<file path="src/rtl/display_pkg.sv">
// Shared constants for the BCD display scanner: digit-slot states,
// the calculator overflow code and active-low 7-segment patterns.
package display_pkg;

  // Digit slot currently being driven; wraps S_D3 -> S_D0 once per frame.
  typedef enum logic [1:0] {
    S_D0 = 2'd0,
    S_D1 = 2'd1,
    S_D2 = 2'd2,
    S_D3 = 2'd3
  } digit_state_e;

  // Calculator signals overflow by driving every BCD digit to this code.
  localparam logic [3:0] OVF_CODE = 4'hF;

  // Active-low segment patterns, bit order {g,f,e,d,c,b,a}.
  localparam logic [6:0] SEG_0     = 7'b1000000;
  localparam logic [6:0] SEG_1     = 7'b1111001;
  localparam logic [6:0] SEG_2     = 7'b0100100;
  localparam logic [6:0] SEG_3     = 7'b0110000;
  localparam logic [6:0] SEG_4     = 7'b0011001;
  localparam logic [6:0] SEG_5     = 7'b0010010;
  localparam logic [6:0] SEG_6     = 7'b0000010;
  localparam logic [6:0] SEG_7     = 7'b1111000;
  localparam logic [6:0] SEG_8     = 7'b0000000;
  localparam logic [6:0] SEG_9     = 7'b0010000;
  localparam logic [6:0] SEG_DASH  = 7'b0111111;
  localparam logic [6:0] SEG_BLANK = 7'b1111111;

  // Successor slot in the scan order.
  function automatic digit_state_e next_digit(input digit_state_e s);
    digit_state_e n;
    n = S_D0;
    case (s)
      S_D0:    n = S_D1;
      S_D1:    n = S_D2;
      S_D2:    n = S_D3;
      S_D3:    n = S_D0;
      default: n = S_D0;
    endcase
    return n;
  endfunction

  // Active-low anode enable for a slot (dead time handled by the caller).
  function automatic logic [3:0] slot_anode(input digit_state_e s);
    logic [3:0] a;
    a = '1;
    case (s)
      S_D0:    a = 4'b1110;
      S_D1:    a = 4'b1101;
      S_D2:    a = 4'b1011;
      S_D3:    a = 4'b0111;
      default: a = '1;
    endcase
    return a;
  endfunction

endpackage

</file>
<file path="src/rtl/seg7_decode.sv">
// Combinational BCD to active-low 7-segment decoder with dash and blank
// overrides. Dash wins over blank; non-decimal values show blank.
module seg7_decode
  import display_pkg::*;
(
  input  logic [3:0] value_i,
  input  logic       blank_i,
  input  logic       dash_i,
  output logic [6:0] seg_o
);

  // Select the pattern: dash override, then blank, then the digit table.
  always_comb begin
    seg_o = SEG_BLANK;
    if (dash_i) begin
      seg_o = SEG_DASH;
    end else if (!blank_i) begin
      case (value_i)
        4'd0:    seg_o = SEG_0;
        4'd1:    seg_o = SEG_1;
        4'd2:    seg_o = SEG_2;
        4'd3:    seg_o = SEG_3;
        4'd4:    seg_o = SEG_4;
        4'd5:    seg_o = SEG_5;
        4'd6:    seg_o = SEG_6;
        4'd7:    seg_o = SEG_7;
        4'd8:    seg_o = SEG_8;
        4'd9:    seg_o = SEG_9;
        default: seg_o = SEG_BLANK;
      endcase
    end
  end

endmodule

</file>
<file path="src/rtl/bcd_display_scanner.sv">
// Time-multiplexed 4-digit common-anode 7-segment driver for the
// calculator's BCD outputs. Inputs are snapshotted at each frame wrap,
// leading zeros are suppressed and overflow blinks four dashes.
module bcd_display_scanner
  import display_pkg::*;
#(
  parameter int unsigned SCAN_DIV     = 1024,
  parameter int unsigned BLINK_FRAMES = 64
) (
  input  logic       Clk,
  input  logic       Reset,
  input  logic [3:0] BCD0,
  input  logic [3:0] BCD1,
  input  logic [3:0] BCD2,
  input  logic [3:0] BCD3,
  output logic [3:0] Anode,
  output logic [6:0] Segments,
  output logic       FrameStart
);

  localparam int unsigned CNT_W = (SCAN_DIV > 2) ? $clog2(SCAN_DIV) : 1;
  localparam int unsigned BLK_W = (BLINK_FRAMES > 2) ? $clog2(BLINK_FRAMES) : 1;
  localparam logic [CNT_W-1:0] CNT_LAST = CNT_W'(SCAN_DIV - 1);
  localparam logic [BLK_W-1:0] BLK_LAST = BLK_W'(BLINK_FRAMES - 1);

  digit_state_e     state_q, state_d;
  logic [CNT_W-1:0] cnt_q, cnt_d;
  logic             wrap_q, wrap_d;
  logic [3:0][3:0]  shadow_q, shadow_d;
  logic [BLK_W-1:0] blink_cnt_q, blink_cnt_d;
  logic             blink_ph_q, blink_ph_d;
  logic [3:0]       anode_q, anode_d;
  logic [6:0]       seg_q, seg_d;
  logic             fs_q, fs_d;

  logic             ovf;
  logic [3:0]       lz;
  logic [3:0]       cur_digit;
  logic             cur_lz;
  logic             cur_blank;
  logic             cur_dash;
  logic [6:0]       dec_seg;

  // Divide counter and digit FSM; a wrap is the S_D3 -> S_D0 advance.
  always_comb begin
    state_d = state_q;
    cnt_d   = cnt_q + 1'b1;
    wrap_d  = 1'b0;
    if (cnt_q == CNT_LAST) begin
      cnt_d   = '0;
      state_d = next_digit(state_q);
      wrap_d  = (state_q == S_D3);
    end
  end

  // Shadow registers only load on the wrap so a frame never tears.
  always_comb begin
    shadow_d = shadow_q;
    if (wrap_d) begin
      shadow_d = {BCD3, BCD2, BCD1, BCD0};
    end
  end

  assign ovf = (shadow_q == {4{OVF_CODE}});

  // Blink timing advances once per overflow frame; it is held cleared
  // whenever the displayed snapshot is not an overflow, so a fresh
  // overflow always opens with dashes.
  always_comb begin
    blink_cnt_d = blink_cnt_q;
    blink_ph_d  = blink_ph_q;
    if (!ovf) begin
      blink_cnt_d = '0;
      blink_ph_d  = 1'b0;
    end else if (wrap_d) begin
      if (blink_cnt_q == BLK_LAST) begin
        blink_cnt_d = '0;
        blink_ph_d  = ~blink_ph_q;
      end else begin
        blink_cnt_d = blink_cnt_q + 1'b1;
      end
    end
  end

  // Leading-zero chain from the most significant digit; digit 0 always shows.
  always_comb begin
    lz    = '0;
    lz[3] = (shadow_q[3] == 4'd0);
    lz[2] = lz[3] && (shadow_q[2] == 4'd0);
    lz[1] = lz[2] && (shadow_q[1] == 4'd0);
    lz[0] = 1'b0;
  end

  // Pick the shadow digit and its suppression flag for the current slot.
  always_comb begin
    cur_digit = shadow_q[0];
    cur_lz    = lz[0];
    case (state_q)
      S_D0: begin cur_digit = shadow_q[0]; cur_lz = lz[0]; end
      S_D1: begin cur_digit = shadow_q[1]; cur_lz = lz[1]; end
      S_D2: begin cur_digit = shadow_q[2]; cur_lz = lz[2]; end
      S_D3: begin cur_digit = shadow_q[3]; cur_lz = lz[3]; end
      default: begin cur_digit = shadow_q[0]; cur_lz = 1'b0; end
    endcase
  end

  assign cur_dash  = ovf && !blink_ph_q;
  assign cur_blank = ovf ? blink_ph_q : cur_lz;

  seg7_decode u_seg7_decode (
    .value_i (cur_digit),
    .blank_i (cur_blank),
    .dash_i  (cur_dash),
    .seg_o   (dec_seg)
  );

  // Output register inputs from the present slot state: anode dead time on
  // counter 0, FrameStart on the first cycle after a wrap.
  always_comb begin
    anode_d = slot_anode(state_q);
    if (cnt_q == '0) begin
      anode_d = '1;
    end
    seg_d = dec_seg;
    fs_d  = wrap_q;
  end

  // State and output registers with asynchronous active-low reset.
  always_ff @(posedge Clk or negedge Reset) begin
    if (!Reset) begin
      state_q     <= S_D0;
      cnt_q       <= '0;
      wrap_q      <= 1'b0;
      shadow_q    <= '0;
      blink_cnt_q <= '0;
      blink_ph_q  <= 1'b0;
      anode_q     <= '1;
      seg_q       <= '1;
      fs_q        <= 1'b0;
    end else begin
      state_q     <= state_d;
      cnt_q       <= cnt_d;
      wrap_q      <= wrap_d;
      shadow_q    <= shadow_d;
      blink_cnt_q <= blink_cnt_d;
      blink_ph_q  <= blink_ph_d;
      anode_q     <= anode_d;
      seg_q       <= seg_d;
      fs_q        <= fs_d;
    end
  end

  assign Anode      = anode_q;
  assign Segments   = seg_q;
  assign FrameStart = fs_q;

endmodule
</file>
<file path="config.mk">
export PLATFORM = asap7
export DESIGN_NAME = bcd_display_scanner
export DESIGN_NICKNAME = d
export VERILOG_FILES = /design/src/rtl/display_pkg.sv /design/src/rtl/seg7_decode.sv /design/src/rtl/bcd_display_scanner.sv
export SDC_FILE = /design/constraint.sdc
export NUM_CORES = 1
export LEC_CHECK = 0
export BUFFER_PORTS_ARGS = -buffer_cell BUFx2_ASAP7_75t_R
export CORE_MARGIN = 1
export CORE_UTILIZATION = 45
export CORNER = BC
export CTS_CLUSTER_DIAMETER = 30
export DETAILED_ROUTE_END_ITERATION = 10
export GPL_ROUTABILITY_DRIVEN = 0
export PLACE_DENSITY = 0.67
export SLEW_MARGIN = 30
export SYNTH_ARGS = -nofsm -noshare
export SYNTH_HDL_FRONTEND = slang
export SYNTH_SLANG_ARGS = --single-unit
</file>
<file path="constraint.sdc">
# times in ps, capacitances in fF
create_clock -name Clk -period 470 [get_ports Clk]
set_input_delay 47 -clock Clk [delete_from_list [all_inputs] [get_ports Clk]]
set_output_delay 47 -clock Clk [all_outputs]
set_load 2 [all_outputs]
</file>
## Word-level counts from Yosys, hierarchy flattened

Memory sizes are Yosys's and may differ from the RTL's.
Index checks and enable logic that the tools add are counted.

| storage, ports and cells | value |
|---|---|
| register bits after elaboration | 48 |
| ROM bits | 112 |
| bits of input ports | 18 |
| output and inout port bits | 12 |
| memories | 1 |

Memory list:

| name | depth | bits a word | rd ports | clocked after Yosys merged registers in | wr ports | RTL line | source |
|---|---|---|---|---|---|---|---|
| (no name shown) | 16 | 7 | 1 | 0 | 0 | seg7_decode.sv:18 | `case (value_i)` |

| cells by class | value |
|---|---|
| add/subtract/negate cells | 2 |
| eq/ne operators | 8 |
| muxes and demuxes | 16 |
| bitwise logic cells | 1 |
| reduce and logical (&&, ||, !) cells | 10 |

Operator list:

| operator | count |
|---|---|
| $pmux W4 S4 | 2 |
| $mux W6 | 3 |
| $eq A16 B16 Y1 const B | 1 |
| $mux W7 | 2 |
| $logic_not A4 Y1 | 3 |
| $add A10 B1 Y10 const B | 1 |
| $eq A10 B10 Y1 const B | 1 |
| $logic_not A10 Y1 | 1 |
| $mux W10 | 1 |
| $pmux W2 S4 | 1 |
| $add A6 B1 Y6 const B | 1 |
| $eq A6 B6 Y1 const B | 1 |
| $mux W1 | 5 |
| $eq A2 B2 Y1 const B | 2 |
| $mux W4 | 1 |
| $pmux W1 S4 | 1 |
| $logic_and A1 B1 Y1 | 3 |
| $eq A2 B1 Y1 const B | 1 |
| $logic_not A2 Y1 | 1 |
| $ne A2 B1 Y1 const B | 1 |
| $ne A2 B2 Y1 const B | 1 |
| $reduce_and A2 Y1 | 1 |
| $logic_not A1 Y1 | 1 |
| $not A1 Y1 | 1 |

## Logic depth before layout (Yosys ltp)

| logic depth | value |
|---|---|
| depth after elaboration | 7 |
| depth in mapped cells | 8 |
| mapped depth without buffers | 6 |

## Modules after synthesis

A second synthesis with hierarchy kept.

| second synthesis, totals | value |
|---|---|
| cell total of the unflattened synthesis | 246 |
| area, all modules | 36.917 µm² |

Modules (own cells, without submodules):

| module | times used | cells each | area an instance (µm²) | seq. area each (µm²) |
|---|---|---|---|---|
| bcd_display_scanner | 1 | 212 | 33.592 | 18.196 |
| seg7_decode | 1 | 34 | 3.324 | 0.000 |

## Worst setup path after synthesis

No wires, ideal clock.

| path | value |
|---|---|
| path type | flip-flop to flip-flop |
| start point | register cnt_q[0] |
| end point | register shadow_q[10] in the netlist's numbering |
| setup time | 14.7 ps |
| arrival | 211.1 ps |
| setup slack | 244.3 ps |
| stages on the path, launching flop included | 9 |
| buffers on the path | 2 |
| period minus slack after synthesis | 225.7 ps |
| cell sequence | DFFASRHQNx1 OR5x1 OR3x2 OR2x6 BUFx12f INVx6 BUFx12f AND2x4 AO21x2 |

| on the way | value |
|---|---|
| word-level cells in the longest chain between the ends | 2 |

Ends and longest elaborated chain:

| element | RTL line | source |
|---|---|---|
| start, declared | bcd_display_scanner.sv:27 | `logic [CNT_W-1:0] cnt_q, cnt_d;` |
| start signal, assigned | bcd_display_scanner.sv:142 | `cnt_q <= cnt_d;` |
| $eq A10 B10 Y1 | bcd_display_scanner.sv:49 | `if (cnt_q == CNT_LAST) begin` |
| $mux W1 | bcd_display_scanner.sv:49 |  |
| end signal, assigned | bcd_display_scanner.sv:144 | `shadow_q <= shadow_d;` |
| end, declared | bcd_display_scanner.sv:29 | `logic [3:0][3:0] shadow_q, shadow_d;` |

No other way between the ends.
A chain may end at the register's enable or synchronous reset.

## Worst setup path after layout

Ends and elaborated chain as after synthesis.

==> run summary <==
Tmin final -> 240 ps
quantity of gates resized following cts -> 0
synth top area cells -> DFFASRHQNx1 52%, XOR2x2 3.6%, AO21x2 3.5%, NAND2x1 3.5%, AND2x4 3.3%
Int Power -> 133 µW
Flop pwr share -> 0.473
post-synthesis cell area -> 35.2 µm²
pre-CTS setup slack -> 238 ps
Routed WL per cell -> 1.45 µm
first-pass GRT wire length -> 881 µm
Inserted Diodes -> 0
most frequent cells after synthesis -> 48 x DFFASRHQNx1, 24 x INVx1, 14 x NAND2x1
Clk pwr share -> 0.474
Vias -> 2106
Combinational Power Share -> 0.052
design area -> 40.9 µm²
Via density -> 5.87
worst slew pin tran -> 169 ps
Setup Buffers After CTS -> 0
Fin Hold WS -> 14.8 ps
Worst Setup SP -> cnt_q[0]
remaining global-route overflow -> 0
largest net degree at the start of global routing -> 49
Worst Skew -> 5.25 ps
Critical Path RT -> 500 ps
CTS Sinks -> 48
Main synth FF type -> DFFASRHQNx1
Critical R2R Launch -> cnt_q[0]
Setup crit end kind -> register
asr flop ratio synth -> 1.00
power per cell area -> 4680 mW/mm²
remaining antenna violation count -> 0
drt total wl -> 522 µm
worst-path maximum fanout -> 20
Core Rows -> 32
# IOs -> 30
Clock transition at path regs -> 33 ps
fin crit share -> 0.511
vias in the first global route -> 1930
maximum vdd drop -> 1.50 mV
Clock Tree Buf Depth -> 2
CTS tree -> built
dpl hpwl -> 404 µm
Inst Count DP -> 351
Pins Over Slew Limit -> 0
Layout area overhead -> 16.3%
1st-iter DRT viols -> 53
Die Ht -> 10.8 µm
Final setup viols -> 0
HP Class -> primary input to register
Netlist cell types -> 31
Die W -> 10.8 µm
Switching Share -> 0.302
Non-Filler Instances -> 359
CTS root buf -> BUFx2
HP Start -> BCD2[3]
Sw Pwr -> 57.7 µW
Core ar. -> 76.0 µm²
Syn Area/Cell -> 0.161 µm²
Synth top area share -> 0.518
DRC violations left -> 0
Final Util -> 0.538
Worst setup SP type -> register
Final Hold Viols -> 0
Synth Warn # -> 1
final setup margin -> 230 ps
CTS Buf Count -> 5
RSZ-0062 raised after global routing -> false
Crit Path Category -> register to register
status -> completed
total track usage -> 0.0563
share of layout cells above drive strength 1 -> 0.346
initial core utilization -> 0.462
Worst-Skew Late Latency -> 42 ps
Post-Syn Instances -> 219
nets -> 312
Pleak -> 21.4 nW
Die Area -> 117 µm²
input/output buffers -> 29
sequential fraction of the synthesis area -> 0.518
cell taking the most area after synthesis -> DFFASRHQNx1
Max Cap Violations -> 0
dpl cell area -> 40.0 µm²
dominant cell by count in the synthesized netlist -> DFFASRHQNx1
Slew headroom -> 0.473
H-Tree Depth -> 2
Pre-antenna DRT Iters -> 3
Synth Register Bits -> 48
Power Total -> 191 µW
setup_tns -> 0 ps
Fmax -> 4160 MHz
CTS Hold Bufs -> 0
worst path arrival time -> 270 ps
-- layout make-up --
type	count	area, µm²
Multi-Input combinational cell	137	14.6
Fill cell	397	35.2
Clock buffer	7	0.773
Sequential cell	48	18.2
Timing Repair Buffer	29	2.11
Tap cell	64	1.87
Clock inverter	1	0.102
Inverter	25	1.17
Tie cell	48	2.10
-- cells by family after synthesis --
family                     synth area share
buffers and inverters                0.0668
other                               0.00124
xor gates and xnor gates             0.0502
AOI/OAI and AO/OA                     0.132
DFF                                   0.518
and+or+nand+nor                       0.229
adders and majority gates           0.00373
-- power groups by stage --
stage | sequential (mW) | clock [mW] | combinational, mW
floorplan | 0.0935 | 0 | 0.00331
global placement | 0.0936 | 0 | 0.00987
detailed placement | 0.0936 | 0 | 0.00992
CTS | 0.0905 | 0.0919 | 0.00992
global route | 0.0905 | 0.0965 | 0.0107
finish | 0.0905 | 0.0907 | 0.00998
-- critical path, stage by stage, from the launching register on --
cell,delay (ps)
DFFASRHQNx1,61
OR5x1,47
OR3x2,35
OR2x6,28
INVx6,19
AND2x4,18
AO21x2,11
-- layout by cell type, fill, tap and decap left out, types with 3 or more instances in the layout --
master | netlist | layout
AND2x2 | 9 | 9
AND2x4 | 8 | 8
AND3x1 | 7 | 7
AND4x1 | 6 | 6
AO21x1 | 7 | 7
AO21x2 | 12 | 12
BUFx2 | 3 | 34
DFFASRHQNx1 | 48 | 48
INVx1 | 24 | 24
NAND2x1 | 14 | 14
NOR2x1 | 10 | 10
OA211x2 | 9 | 9
OA21x2 | 4 | 4
OAI21x1 | 7 | 7
OR2x2 | 7 | 7
OR3x1 | 9 | 9
OR4x1 | 6 | 6
OR5x1 | 4 | 4
TIEHIx1 | 1 | 48
XNOR2x2 | 3 | 3
XOR2x2 | 8 | 8
-- final timing paths --
| path | end | slack, ps | cells after the start |
|---|---|---|---|
| min in group asynchronous | cnt_q[9] | 30 | 1 |
| min | shadow_q[11] | 15 | 3 |
| max | shadow_q[10] | 230 | 6 |
| max in group asynchronous | Segments[6] | 366 | 1 |
| max reg2reg | shadow_q[10] | 230 | 6 |
| min reg2reg | FrameStart | 32 | 1 |
-- sequential cells by signal, indices dropped and copies added (netlist names), 2 cells and up --
register	count
state_q	2
Anode	4
Segments	7
shadow_q	16
cnt_q	10
blink_cnt_q	6
-- metal layers --
metal / routed length, µm / global-route usage / vias up
M1: - / - / 837
M2: 215 / 0.133 / 1173
M3: 248 / 0.105 / 83
M4: 44 / 0.0231 / 13
M5: 13 / 0.0170 / 0
M6: 0 / 0 / 0
M7: 0 / 0 / -
(Power assumes the default switching activity.)
